### src/rtl/fsm_puzzle.sv
// Sequence-lock controller: unlocks on entry codes 1,2,3,4 on consecutive edges.
// Optional lockout after three consecutive errors when FSMPUZZLE_LOCKOUT_EN is defined.
module fsm_puzzle (
    input  logic       clk,
    input  logic       rst,
    input  logic [3:0] in_pattern,
    output logic [6:0] seg,
    output logic       green_led,
    output logic       red_led,
    output logic [3:0] state
);

    typedef enum logic [3:0] {
        St0    = 4'd0,
        St1    = 4'd1,
        St2    = 4'd2,
        St3    = 4'd3,
        St4    = 4'd4,
        StLock = 4'd5
    } state_e;

    state_e state_q, state_d;
    logic   err_q, err_d;
    logic   wrong;

`ifdef FSMPUZZLE_LOCKOUT_EN
    logic [1:0] err_cnt_q, err_cnt_d;
    logic [3:0] timer_q, timer_d;
`endif

    always_ff @(posedge clk or negedge rst) begin
        if (!rst) begin
            state_q <= St0;
            err_q   <= 1'b0;
`ifdef FSMPUZZLE_LOCKOUT_EN
            err_cnt_q <= 2'd0;
            timer_q   <= 4'd0;
`endif
        end else begin
            state_q <= state_d;
            err_q   <= err_d;
`ifdef FSMPUZZLE_LOCKOUT_EN
            err_cnt_q <= err_cnt_d;
            timer_q   <= timer_d;
`endif
        end
    end

    always_comb begin
        state_d = state_q;
        err_d   = 1'b0;
        wrong   = 1'b0;
`ifdef FSMPUZZLE_LOCKOUT_EN
        err_cnt_d = err_cnt_q;
        timer_d   = timer_q;
`endif
        // Code 0 means "no entry": hold without flagging an error.
        case (state_q)
            St0: begin
                if (in_pattern == 4'h1) state_d = St1;
                else if (in_pattern != 4'h0) wrong = 1'b1;
            end
            St1: begin
                if (in_pattern == 4'h2) state_d = St2;
                else if (in_pattern != 4'h0) wrong = 1'b1;
            end
            St2: begin
                if (in_pattern == 4'h3) state_d = St3;
                else if (in_pattern != 4'h0) wrong = 1'b1;
            end
            St3: begin
                if (in_pattern == 4'h4) state_d = St4;
                else if (in_pattern != 4'h0) wrong = 1'b1;
            end
            St4: state_d = St0;
`ifdef FSMPUZZLE_LOCKOUT_EN
            StLock: begin
                if (timer_q == 4'd15) begin
                    state_d   = St0;
                    err_cnt_d = 2'd0;
                end else begin
                    timer_d = timer_q + 4'd1;
                end
            end
`endif
            default: state_d = St0;
        endcase

        if (wrong) begin
            err_d   = 1'b1;
            state_d = St0;
`ifdef FSMPUZZLE_LOCKOUT_EN
            if (err_cnt_q == 2'd2) begin
                state_d = StLock;
                timer_d = 4'd0;
            end else begin
                err_cnt_d = err_cnt_q + 2'd1;
            end
`endif
        end

`ifdef FSMPUZZLE_LOCKOUT_EN
        if (state_d == St4) err_cnt_d = 2'd0;
`endif
    end

    always_comb begin
        case (state_q)
            St0:     seg = 7'h3F;
            St1:     seg = 7'h06;
            St2:     seg = 7'h5B;
            St3:     seg = 7'h4F;
            St4:     seg = 7'h66;
            StLock:  seg = 7'h38;
            default: seg = 7'h00;
        endcase
    end

    assign state     = state_q;
    assign green_led = (state_q == St4);
`ifdef FSMPUZZLE_LOCKOUT_EN
    assign red_led   = err_q | (state_q == StLock);
`else
    assign red_led   = err_q;
`endif

endmodule

### config.mk
export PLATFORM = asap7
export DESIGN_NAME = fsm_puzzle
export DESIGN_NICKNAME = d
export VERILOG_FILES = /design/src/rtl/fsm_puzzle.sv
export SDC_FILE = /design/constraint.sdc
export NUM_CORES = 1
export LEC_CHECK = 0
export BUFFER_PORTS_ARGS = -buffer_cell BUFx2_ASAP7_75t_R
export CORE_AREA = 1 1 5.1 5.3
export CORNER = TC
export CTS_CLUSTER_SIZE = 12
export DETAILED_ROUTE_END_ITERATION = 6
export DIE_AREA = 0 0 6.1 6.3
export GPL_TIMING_DRIVEN = 1
export REMOVE_ABC_BUFFERS = 1
export SLEW_MARGIN = 20
export SYNTH_ARGS = -nofsm -noshare
export SYNTH_HDL_FRONTEND = slang
export SYNTH_SLANG_ARGS = --single-unit
export TNS_END_PERCENT = 20
### constraint.sdc
# times in ps, capacitances in fF
create_clock -name clk -period 290 [get_ports clk]
set_input_delay 14.5 -clock clk [delete_from_list [all_inputs] [get_ports clk]]
set_output_delay 14.5 -clock clk [all_outputs]
set_load 10 [all_outputs]
# Word-level counts from Yosys, hierarchy flattened
# Index checks and enable logic that the tools add are counted.
dict set report op_classes {
  eq_ne 13
  n_mux 14
  n_reduce_logical 3
}
# cell count
set ops {}
lappend ops {{one-hot mux 7 bit (6 select lines)} 1}
lappend ops {{2-to-1 mux 4 bit} 5}
lappend ops {{== test 4 x 2 -> 1 bit, second input constant} 4}
lappend ops {{one-hot mux 4 bit (4 select lines)} 1}
lappend ops {{== test 4 x 3 -> 1 bit, second input constant} 3}
lappend ops {{!= test 3 bit, second input constant} 4}
lappend ops {{== test 4 x 1 -> 1 bit, second input constant} 2}
lappend ops {{2-to-1 mux 1 bit} 6}
lappend ops {{zero test 4 bit} 1}
lappend ops {{one-hot mux 1 bit (4 select lines)} 1}
lappend ops {{AND reduction 4 bit} 1}
lappend ops {{nonzero test 4 bit} 1}
dict set report word_totals {
  input_bits 6
  reg_bits 5
  elab_cells 32
}

# Longest topological paths before layout
# Gate-level depths: netlist of the first run.
dict set report logic_depth {
  word_depth 6
  mapped_depth 5
  ltp_nobuf 4
}

# Worst setup path after synthesis of the first run
# OpenSTA, ideal clock, no wires.
dict set report synth_path {
  path_type {register -> output}
  startpoint {reg state_q[2], in the netlist state[2]}
  endpoint {out seg[6]}
  path_slack_ps 28.2
  n_path_buf 1
  required_ps 275.5
  arrival_ps 247.3
  path_stages_with_launch 5
  cell_sequence {DFFASRHQNx1 BUFx2 INVx2 AND3x1 OR2x2}
}
dict set report synth_between {
  elab_chain_len 2
  word_cells_on_any_way 7
  cone_classes {eq/ne (5); mux (1); reduce/logical (1)}
}
# element line_no
set synth_rtl {}
lappend synth_rtl {{start: declaration} 22} ;# state_e state_q, state_d;
lappend synth_rtl {{start signal: assignment} 33} ;# state_q <= St0;
lappend synth_rtl {{start signal: assignment} 40} ;# state_q <= state_d;
lappend synth_rtl {{== test 4 x 3 -> 1 bit} n/a}
lappend synth_rtl {{net green_led} 8} ;# output logic green_led,
lappend synth_rtl {{one-hot mux 7 bit (6 select lines)} 108} ;# case (state_q)
lappend synth_rtl {{end: declaration} 7} ;# output logic [6:0] seg,
# The timed path passes the listed nets, and every way through them passes these cells.

# Final worst setup path of the first run
dict set report layout_path {
  startpoint {reg state_q[0], in the netlist state[0]}
  endpoint {out seg[2]}
}
dict set report layout_between {
  elab_chain_len 2
  word_cells_on_any_way 7
  cone_classes {eq/ne (5); mux (1); reduce/logical (1)}
}
# element line_no
set layout_rtl {}
lappend layout_rtl {{== test 4 x 3 -> 1 bit (tied with other cells)} 108}
lappend layout_rtl {{one-hot mux 7 bit (6 select lines) (*)} 108}
# Every way passes the cells marked *; elsewhere a longest branch is shown, timed or not.

==> flow_results.org, run 1 <==
** Status
- Run status :: finished, final reports clean

** Timing
- Subtracting the final worst setup slack from the clock period gives 256 ps.
- Setup repair after global routing left no endpoint under its margin.
- The number of failing hold endpoints at the final stage was 0.
- The worst path uses 88.4% of the clock period.
- Setup violations remaining at the end of the flow were counted as 0.
- For this run, the top clock speed supported by timing is 3900 MHz.
- Worst-Margin Slew :: between 80 and 90 ps
- In the final timing run, aggregate negative setup slack is 0 ps.
- Worst setup skew after layout :: 1.21 ps
- The max-slew violation count is 0.
- Headroom to the max-slew limit came out at 72.8%.

** Yosys
- Synthesis instantiated 24 different standard cells from the library.
- Number of register bits inferred by synthesis :: 4
- For this run, the number of Yosys warnings is 1.
- Avg Cell Area, Syn :: 0.119 sq um
- Post-Synthesis Cell Area :: about 5.2 sq um
- Post-Synthesis Cells :: 44
- Sequential elements use roughly 29% of the synthesized area.

** Global routing
- Entering global routing, the biggest net connects 11 pins.
- Across every metal layer, demand over resource in global routing totals under 10%.
- The first global-routing pass estimated ~170 microns of wire.
- The number of global-route vias before repair is 455.
- Total grt overflow :: 0

** Routing
- For this run, design rule violations remaining after detail routing come to 0.
- DRT M2 WL :: 33 microns
- Detailed routing placed a total of about 16 microns of wire on M4.
- Initial DRT Pass Iterations :: 2
- Number of nets still failing antenna checks after routing :: 0
- In the routed layout, each cell is associated on average with a via count of around 4.7.
- M3 routed WL :: 44 microns
- Count of routing violations after the opening detailed-route iteration :: 13
- Routed length per placed instance :: about 1.1 microns
- Total via count after detailed routing :: 449
- After detailed routing, the total wire length is ~100 microns.

** Finish
- Multi-input gate area in the final layout :: 3.00 sq um
- The sequential cells in the finished layout cover a total of 1.52 sq um.
- Layout overhead on the synthesized area :: 42.7%
- In the final layout, the share of cells above drive strength 1 is 55.4%.
- Number of nets in the layout :: 73
- The repair_antennas step left the layout with diodes totalling 0.
- The library cell used most frequently in the layout, excluding fill and tap cells, is BUFx2_ASAP7_75t_R.
- Counting the fill cells in the layout gives 99.
- Top library cells by usage in the layout, fill and taps aside :: BUFx2_ASAP7_75t_R (22), AO21x1_ASAP7_75t_R (6), AND3x1_ASAP7_75t_R (4), DFFASRHQNx1_ASAP7_75t_R (4), TIEHIx1_ASAP7_75t_R (4)

** Worst setup path
- RR Endpoint :: state[1]
- Critical path required time :: 276 ps
- Setup crit start :: state[0]
- Crit-path max FO :: 9
- The worst setup path is captured at a primary output.
- For the worst setup path, the data arrival time is 242 ps.
- The worst register-to-register path has a setup slack of between 60 and 70 ps.
- The most critical setup path has its endpoint at seg[2].
- The worst setup path is launched from a flop.
- FF-to-FF Start :: state[1]
- Worst setup path class :: flop to primary output
- For the worst flop-to-flop path, the logic depth is 4.

** Clocking
- TritonCTS clock tree :: done
- After clock tree synthesis, the repair step resized 0 gates.
- The number of clock buffers added by TritonCTS is 3.
- Buffers inserted to repair hold after CTS numbered 2.
- Counting every sink on the clock net gives 4.
- Master cell of the clock root buffer :: BUFx2_ASAP7_75t_R
- CTS built an H-tree with a depth of 1.
- Post-CTS setup-driven buffer insertion count :: 0
- Clk Latency, worst-skew pair :: 34 ps
- After clock tree synthesis, the clock-pin slew on the worst setup and hold paths is approximately 9.3 ps.
- Counting along the longest clock path gives a buffer depth of 2.

** Floorplanning
- Initial core utilization :: roughly a third
- The floorplan has 15 rows.
- Die footprint :: 38.4 sq um
- The floorplan step set the die height to 6.30 microns.
- In this run the horizontal extent of the chip is 6.10 microns.
- Pin placement for this block handled 19 I/O pins.
- Area of the core :: 16.4 sq um

** Power and ir drop
- In this run the static leakage power is 6.43 nW.
- Power density over cell area :: 5530 nW/um^2
- Maximum vdd drop :: 0.00167 V
- Power Total :: 0.0000412 W

** Worst hold path
- The path class of the tightest hold or removal check is primary input to asynchronous set/reset pin.

** Placed design
- Summed over all nets, the half-perimeter wirelength after detailed placement is about 84 microns.
- Routability cong. :: approximately 0.47
- Count of port buffers added during placement :: 17

** Flow run
- Across the run, the number of max-cap violations was 0.
## metal layers
| layer | global-route usage [%] | vias to the layer above | share of wire [%] |
|---|---|---|---|
| M1 | - | 184 | - |
| M2 | 6.78 | 223 | 32 |
| M3 | 6.10 | 35 | 43 |
| M4 | 1.95 | 7 | 16 |
| M5 | 3.05 | 0 | 6.9 |
| M6 | 0 | 0 | 0 |
| M7 | 0 | - | 0 |
## worst min-delay path by stage
stage / slack, ps / to / startpoint
finish: 3 / state[2] / rst
CTS: 3 / state[0] / rst
global placement: 9 / red_led / rst
floorplan: -7 / red_led / rst
detailed placement: 9 / red_led / rst
global route: 4 / state[2] / rst
## cell type report
class,instances,area share (%)
clock buffers,3,2.94
inverters,4,3.13
multi-input cells,30,40.3
flip-flops and latches,4,20.4
well taps,30,11.7
tie cells,5,2.94
repair buffers,19,18.6
## critical path, stage by stage (launching register included)
cell,delay [ps]
DFFASRHQNx1_ASAP7_75t_R,88
INVx3_ASAP7_75t_R,23
AND2x2_ASAP7_75t_R,34
AO21x1_ASAP7_75t_R,25
BUFx2_ASAP7_75t_R,35
## cell families after synthesis
group | Yosys count | share of synthesized area [%]
XOR/XNOR | 2 | 6.15
buffers and inverters | 8 | 11.7
other | 2 | 1.68
AND/OR/NAND/NOR | 15 | 25.7
flip-flops | 4 | 29.1
AO/OA/AOI/OAI | 13 | 25.7
## per-stage QoR
| stage | area [sq um] | worst slack, ps | std cells | utilization [%] | hold WS (ps) |
|---|---|---|---|---|---|
| detailed placement | 7.09 | 65.5 | 90 | 43.2 | 9.19 |
| finish | 7.45 | 33.8 | 95 | 45.4 | 3.39 |
| global route | 7.45 | 26.2 | 95 | 45.4 | 4.48 |
| global placement | 7.09 | 67.0 | 90 | 43.2 | 9.25 |
| CTS | 7.45 | 34.1 | 95 | 45.4 | 3.27 |
| floorplan | 4.97 | 13.8 | 43 | - | -6.66 |
## cell usage after synthesis
cell	n	area share (%)
AO21x1_ASAP7_75t_R	6	10
AND3x1_ASAP7_75t_R	4	6.7
DFFASRHQNx1_ASAP7_75t_R	4	29
AND2x2_ASAP7_75t_R	3	5.0
NOR2x1_ASAP7_75t_R	3	5.0
OA21x2_ASAP7_75t_R	3	5.9
AOI21x1_ASAP7_75t_R	2	4.5
BUFx2_ASAP7_75t_R	2	2.8
INVx2_ASAP7_75t_R	2	2.2
AND3x2_ASAP7_75t_R	1	2.0
AO221x2_ASAP7_75t_R	1	3.1
AO32x1_ASAP7_75t_R	1	2.2
BUFx3_ASAP7_75t_R	1	1.7
BUFx6f_ASAP7_75t_R	1	2.8
INVx1_ASAP7_75t_R	1	0.84
INVx3_ASAP7_75t_R	1	1.4
NAND2x1_ASAP7_75t_R	1	1.7
OR2x2_ASAP7_75t_R	1	1.7
OR3x1_ASAP7_75t_R	1	1.7
OR4x1_ASAP7_75t_R	1	2.0
TIEHIx1_ASAP7_75t_R	1	0.84
TIELOx1_ASAP7_75t_R	1	0.84
XNOR2x2_ASAP7_75t_R	1	3.1
XOR2x2_ASAP7_75t_R	1	3.1
## registers in the layout, indices dropped and copies added (netlist names)
register,count
state,3
red_led,1
## report_power, final
| part | leakage [nW] | total [W] | internal (W) | switching (W) |
|---|---|---|---|---|
| Clock | 0.205 | 0.0000165 | 0.0000104 | 0.00000613 |
| Sequential | 0.628 | 0.0000114 | 0.0000109 | 0.000000482 |
| Combinational | 5.59 | 0.0000133 | 0.00000470 | 0.00000858 |
Power figures use the tool's default switching activity.
==> inputs of run 2 (changes only) <==
Settings changed: CORE_AREA 1 1 5.1 5.3 to 1.5 1.5 5.6 5.8, DIE_AREA 0 0 6.1 6.3 to 0 0 7.1 7.3.
==> run 2 against run 1 <==
Register-to-register slack hardly changed. Via count is 3.3% lower. First-iteration DRC count is 110% higher. Critical endpoint unchanged. Die area is 35% higher. Fmax is 0.27% higher. Sequential power hardly changed. Core utilization stayed put. Total power is 0.56% lower. Design area stayed put. Non-clock buffer count stayed put. Final cell count stayed put.
==> flow_results.org, run 2 (synthesis gave the netlist of run 1 again) <==
** Status
- Run status :: finished, final reports clean

** Worst setup path
- Critical-path top delay cell :: DFFASRHQNx1_ASAP7_75t_R
- The critical path buffer and inverter count came to 2 (unchanged).
- The cell family contributing the most delay on the critical path is flip-flops.
- List of cells traversed by the critical path :: INVx3, AND2x2, AO21x1, BUFx2
- The required time at the worst-slack endpoint is 276 ps (about the same).
- The largest stage delay on the critical path is 88 ps (about the same).
- The maximum fanout count along the critical path was 9 (unchanged).
- The setup path with the least slack is of type flop to primary output.
- Capturing element type of the critical path :: primary output
- The worst setup path is launched from a flop.
- The arrival time of the worst setup path was 241 ps (about the same).

** Floorplanning
- X dimension of the die :: 7.10 microns (+16%)
- Area of the core :: 16.4 sq um (unchanged)
- Die footprint :: 51.8 sq um (+35%)
- Vertical die dimension :: 7.30 microns (+16%)
- Initial core utilization :: 31.8% (unchanged)
- Standard-cell row count :: 15 (unchanged)
- The I/O pin total came to 19 (unchanged).

** Timing
- Max-slew violations :: 0 (unchanged)
- The transition time at the pin with the least slew margin was 85.9 ps (-1.24 ps).
- Highest achievable clock rate :: 3910 MHz (+0.27%)
- Final critical path time including I/O delays and setup :: 256 ps (-0.686 ps)
- Number of endpoints failing setup at the final stage :: 0 (unchanged)
- The portion of the clock cycle consumed by the worst path in the final layout was 88.1% (-0.24 points).
- The remaining max-slew budget at the tightest pin is 73.1% (+0.39 points).
- The number of failing hold endpoints at the final stage is 0 (unchanged).
- The post-route clock skew is 1.30 ps (+0.0845 ps).
- Unrepaired setup endpoints after global routing :: false
- The smallest setup slack after layout was 34.4 ps (+0.686 ps).
- Setup TNS :: 0 ps (unchanged)

** Finish
- Largest register FFs :: 3 (unchanged)
- The final cell area excluding filler cells came to 7.45 sq um (unchanged).
- Antenna diodes :: 0 (unchanged)
- Utilization after layout :: 45.4% (unchanged)
- Layout overhead on the synthesized area :: 42.7% (unchanged)
- The library cell used most frequently in the layout, excluding fill and tap cells, is BUFx2_ASAP7_75t_R.
- Fraction of layout cells with a size suffix above 1 :: 55.4% (unchanged)
- Filler Cells Inserted :: 110 (+11%)
- Top library cells by usage in the layout, fill and taps aside :: BUFx2_ASAP7_75t_R (22), AO21x1_ASAP7_75t_R (6), AND3x1_ASAP7_75t_R (4), DFFASRHQNx1_ASAP7_75t_R (4), TIEHIx1_ASAP7_75t_R (4)
- The layout net count is 73 (unchanged).

** Routing
- Count of routing violations after the opening detailed-route iteration :: 27 (+14)
- The number of iterations in the first detailed-routing pass came to 2 (unchanged).
- The M2 layer wirelength in the final routing was 48 microns (+45%).
- DRC errors left :: 0 (unchanged)
- The count of nets left with antenna violations after detail routing was 0 (unchanged).
- Total length of routed wires :: 105 microns (+2.9%)
- Ratio of routed vias to standard cells :: 4.57 (-3.3%)
- The via total after detailed routing came to 434 (-3.3%).
- Routed length on M4 :: 14 microns (-13%)
- The wire length on M3 was 37 microns (-16%).
- The average wire per cell in the routed design came to 1.11 microns (+2.9%).

** Placed design
- The cell area reported after detailed placement is 7.09 sq um (unchanged).
- Count of port buffers added during placement :: 17 (unchanged)
- Half-perimeter wire length after detailed placement :: 90.7 microns (+8.2%)
- Minimum setup slack after placement :: 65.7 ps (+0.217 ps)
- Routability cong. :: 0.509 (+8.1%)

** Power and ir drop
- Power density over cell area :: 5500 nW/um^2 (-0.56%)
- The reported leakage power came to 6.43 nW (unchanged).
- Maximum vdd drop :: 0.00149 V (-11%)

** Clocking
- Buffer depth of the longest clock path :: 2 (unchanged)
- CTS clock-pin slew for the worst setup and hold paths :: 9 ps (about the same)
- H-Tree Depth :: 1 (unchanged)
- Clk Latency, worst-skew pair :: 34 ps (about the same)
- Num CTS Buffers :: 3 (unchanged)
- Master cell of the clock root buffer :: BUFx2_ASAP7_75t_R
- The CTS sink count came to 4 (unchanged).
- TritonCTS clock tree :: done

** Flow run
- The max-cap violation count is 0 (unchanged).

** Global routing
- Via count of the first global-routing pass :: 422 (-7.3%)
- The all-layer global routing usage was 2.55% (-1.0 points).
- The maximum number of pins on one net before global-route repair came to 11 (unchanged).
- The first-pass GRT wire length came to 168 microns (-3.4%).
- The total congestion overflow after global routing came to 0 (unchanged).

** Worst hold path
- Hold Crit Class :: primary input to asynchronous set/reset pin
-- run 2: cell counts in the layout (fill, tap and decap cells not counted) --
No cell type changed its count.
-- run 2: per-stage QoR --
| stage | hold WS (ps) | instances | total power, W |
|---|---|---|---|
| detailed placement | 9.30 | 90 | 0.0000245 |
| global route | 3.25 | 95 | 0.0000422 |
| CTS | 3.17 | 95 | 0.0000413 |
| global placement | 9.34 | 90 | 0.0000245 |
| floorplan | -6.66 | 43 | 0.0000210 |
| finish | 3.48 | 95 | 0.0000410 |
-- run 2: area by class of cell --
cell class	count	area (sq um)	share of cell area (%)
Timing Repair Buffer	19	1.39	18.6
Sequential cell	4	1.52	20.4
Tie cell	5	0.219	2.94
Clock buffer	3	0.219	2.94
Inverter	4	0.233	3.13
Tap cell	30	0.875	11.7
Multi-Input combinational cell	30	3.00	40.3
-- run 2: per-layer routing --
layer | global-route usage (%) | up-vias | share of wire, %
M1 | - | 184 | -
M2 | 5.47 | 212 | 46
M3 | 3.97 | 33 | 35
M4 | 1.78 | 5 | 13
M5 | 1.44 | 0 | 3.8
M6 | 0 | 0 | 0
M7 | 0 | - | 0
-- run 2: where the power goes --
part	total (W)	switching, W	internal, W
logic	0.0000133	0.00000855	0.00000470
clock network	0.0000163	0.00000592	0.0000104
registers	0.0000114	0.000000484	0.0000109
total	0.0000410	0.0000150	0.0000260
-- run 2: tightest hold or removal path: cells and delay by family --
kind	cells	cell delay [ps]
buffers and inverters	3	49
-- run 2: what timing repair did --
item / 4_1_cts / 5_1_grt
resized for setup: 0 / 0
hold buffers: 2 / 0
setup buffers: 0 / 0
hold endpoints to repair: 4 / 0
-- run 2: path summary, 6_finish.rpt --
| path | from | to | slack, ps | cells after the start |
|---|---|---|---|---|
| max in group asynchronous | rst | red_led | 271 | 3 |
| worst max register to register | state[1] | state[1] | 65 | 4 |
| min in group clk | in_pattern[0] | state[0] | 24 | 3 |
| worst min-delay path | rst | state[2] | 3 | 3 |
| worst max-delay path | state[0] | seg[2] | 34 | 4 |
| worst min register to register | state[0] | red_led | 103 | 2 |
==> inputs of run 3 (changes only) <==
==> constraint.sdc (replaced) <==
# times in ps, capacitances in fF
create_clock -name clk -period 290 [get_ports clk]
set_input_delay 58 -clock clk [delete_from_list [all_inputs] [get_ports clk]]
set_output_delay 58 -clock clk [all_outputs]
set_load 10 [all_outputs]
==> run 3 against run 2 <==
Register-to-register slack gained 12 ps. Design area grew 4.9%. Final cell count grew 3.2%. Sequential share of layout area shrank 0.95 points. Hold slack gained 12 ps. Via count grew 6.9%. First-iteration DRC count shrank 67%. Sequential cell count is the same. Highest routed layer unchanged.
==> flow_results.org, run 3 (synthesis gave the netlist of run 1 again) <==
** Worst setup path
- The slowest stage of the critical path is the DFFASRHQNx1_ASAP7_75t_R cell.
- Largest incremental delay on the critical path :: 77 ps (-11 ps)
- Crit-path max FO :: 5 (-4)
- The arrival time of the worst setup path is 225 ps (-16 ps).
- Walking the worst path, the cells encountered are BUFx3, AND2x2, AO21x1, BUFx2.
- Worst Setup Start Kind :: flop
- The worst setup path is captured at a primary output.
- Cell family contributing the most delay on the critical path :: flip-flops
- The critical path buffer and inverter count came to 2 (unchanged).
- Critical path required time :: 232 ps (-44 ps)
- The critical path is of the flop to primary output type.

** Placed design
- The cell area reported after detailed placement is 7.26 sq um (+2.5%).
- Count of port buffers added during placement :: 17 (unchanged)
- The final weighted congestion in routability-driven placement was 0.512 (+0.57%).
- Half-perimeter wire length after detailed placement :: 97.3 microns (+7.3%)
- The worst setup slack after placement is 30.5 ps (-35.2 ps).
- Post-Place Cells :: 92 (+2.2%)

** Timing
- Setup TNS :: 0 ps (unchanged)
- Max-slew violations :: 0 (unchanged)
- Worst setup skew after layout :: 1.18 ps (-0.115 ps)
- Worst max-slew margin expressed relative to the limit :: 82.2% (+9.0 points)
- The number of setup violations in the final report was 0 (unchanged).
- Fin crit share :: 97.5% (+9.3 points)
- The worst slack on hold paths was 15.6 ps (+12.1 ps).
- Final critical path time including I/O delays and setup :: 283 ps (+27.1 ps)
- Worst-Margin Slew :: 57.0 ps (-28.9 ps)
- Unrepaired setup endpoints after global routing :: false
- Final hold violation count :: 0 (unchanged)
- The upper clock frequency limit is 3540 MHz (-9.6%).
- The smallest setup slack after layout is 7.35 ps (-27.1 ps).

** Floorplanning
- The die boundary width came to 7.10 microns (unchanged).
- The number of standard-cell rows in the floorplan came to 15 (unchanged).
- The core footprint came to 16.4 sq um (unchanged).
- The vertical die dimension is 7.30 microns (unchanged).
- Initial core utilization :: 31.8% (unchanged)
- The die area was 51.8 sq um (unchanged).
- I/O pin total :: 19 (unchanged)

** Global routing
- The first-pass GRT wire length came to 193 microns (+15%).
- The all-layer global routing usage was 2.93% (+0.38 points).
- Via count of the first global-routing pass :: 458 (+8.5%)
- The maximum number of pins on one net before global-route repair is 9 (-2).
- The total congestion overflow after global routing came to 0 (unchanged).

** Clocking
- The CTS sink count was 4 (unchanged).
- The number of buffers inserted during clock tree synthesis came to 3 (unchanged).
- Clk Latency, worst-skew pair :: 34 ps (about the same)
- CTS clock-pin slew for the worst setup and hold paths :: 9 ps (about the same)
- The hold buffer count at CTS is 0 (-2).
- TritonCTS clock tree :: done
- The root buffer cell chosen for the clock tree is BUFx2_ASAP7_75t_R.
- The worst-case clock buffer depth was 2 (unchanged).
- H-Tree Depth :: 1 (unchanged)

** Finish
- In the layout the commonest cells are BUFx2_ASAP7_75t_R (19), AO21x1_ASAP7_75t_R (6), BUFx3_ASAP7_75t_R (5).
- The final cell area excluding filler cells came to 7.81 sq um (+4.9%).
- Most common cell after layout, fill and taps aside :: BUFx2_ASAP7_75t_R
- From synthesis to final layout, the design area changed by 49.7%.
- The final cell count without fillers came to 98 (+3.2%).
- Fraction of layout cells with a size suffix above 1 :: 57.4% (+2.0 points)
- The number of flip-flops under the largest register name is 3 (unchanged).
- The antenna diode instance count is 0 (unchanged).
- The layout net count was 76 (+4.1%).

** Routing
- The count of nets left with antenna violations after detail routing was 0 (unchanged).
- DRC errors left :: 0 (unchanged)
- The violation count after the first detailed-route iteration came to 9 (-67%).
- The average wire per cell in the routed design came to 1.16 microns (+5.2%).
- The final wirelength is 114 microns (+8.6%).
- Ratio of routed vias to standard cells :: 4.73 (+3.6%)
- The number of iterations in the first detailed-routing pass was 2 (unchanged).
- The via total after detailed routing was 464 (+6.9%).

** Power and ir drop
- Power density over cell area :: 5300 nW/um^2 (-3.7%)
- The relative contribution of combinational cells to total power came to 32.5% (about the same).
- Portion of total power attributed to the clock network :: 40.3% (+0.5 points)
- Leakage power summed over all cells :: 7.55 nW (+18%)
- Sequential cell fraction of total power :: 27.2% (-0.7 points)
- Design internal power :: 0.0000260 W (about the same)
- Net Switching :: 0.0000154 W (+2.8%)
- Maximum vdd drop :: 0.00154 V (+3.7%)
- Net Sw Frac :: 37.1% (+0.64 points)

** Flow run
- Max-cap violations :: 0 (unchanged)

** Worst hold path
- The tightest min-delay check is of the primary input to asynchronous set/reset pin type.

** Status
- Run status :: finished, final reports clean
-- run 3: cell count changes in the layout (fill, tap and decap cells not counted) --
cell                change
BUFx6f_ASAP7_75t_R      +1
BUFx2_ASAP7_75t_R       -3
BUFx3_ASAP7_75t_R       +5
-- run 3: power groups by stage --
stage	clock network, W	logic [W]	registers (W)
2_1_floorplan	0	0.00000945	0.0000115
5_1_grt	0.0000178	0.0000141	0.0000113
6_report	0.0000167	0.0000135	0.0000112
3_3_place_gp	0	0.0000130	0.0000115
4_1_cts	0.0000170	0.0000135	0.0000112
3_5_place_dp	0	0.0000130	0.0000115
-- run 3: cell type report --
class / instances / area [sq um]
tie cells: 5 / 0.219
multi-input cells: 30 / 3.00
inverters: 4 / 0.233
well taps: 30 / 0.875
fillers: 94 / 8.59
repair buffers: 22 / 1.75
flip-flops and latches: 4 / 1.52
clock buffers: 3 / 0.219
-- run 3: path summary, 6_finish.rpt --
path                          startpoint        to  slack, ps  cells past startpoint
setup / recovery                state[0]    seg[4]          7                      4
hold / removal                       rst  state[1]         16                      1
setup reg to reg                state[1]  state[1]         78                      4
hold reg to reg                 state[0]   red_led         89                      2
max in group asynchronous            rst  state[2]        260                      1
min in group clk           in_pattern[0]  state[0]         66                      3
-- run 3: layer usage --
metal,vias up,wire (microns),GRT usage (%),part of all wire (%)
M1,190,-,-,-
M2,237,47,6.25,41
M3,32,41,4.60,36
M4,5,18,1.95,16
M5,0,6,1.78,5.3
M6,0,0,0,0
M7,-,0,0,0
-- run 3: per-stage QoR --
stage                     util (%)  total power (W)
after floorplan                  -        0.0000210
after global placement        44.3        0.0000245
after detailed placement      44.3        0.0000245
after CTS                     46.7        0.0000417
after global routing          47.6        0.0000431
final                         47.6        0.0000414
-- run 3: timing repair --
item,CTS,global route
gates resized for setup,0,1
setup endpoints to repair,1,2
pin swaps,0,0
setup buffers,2,1
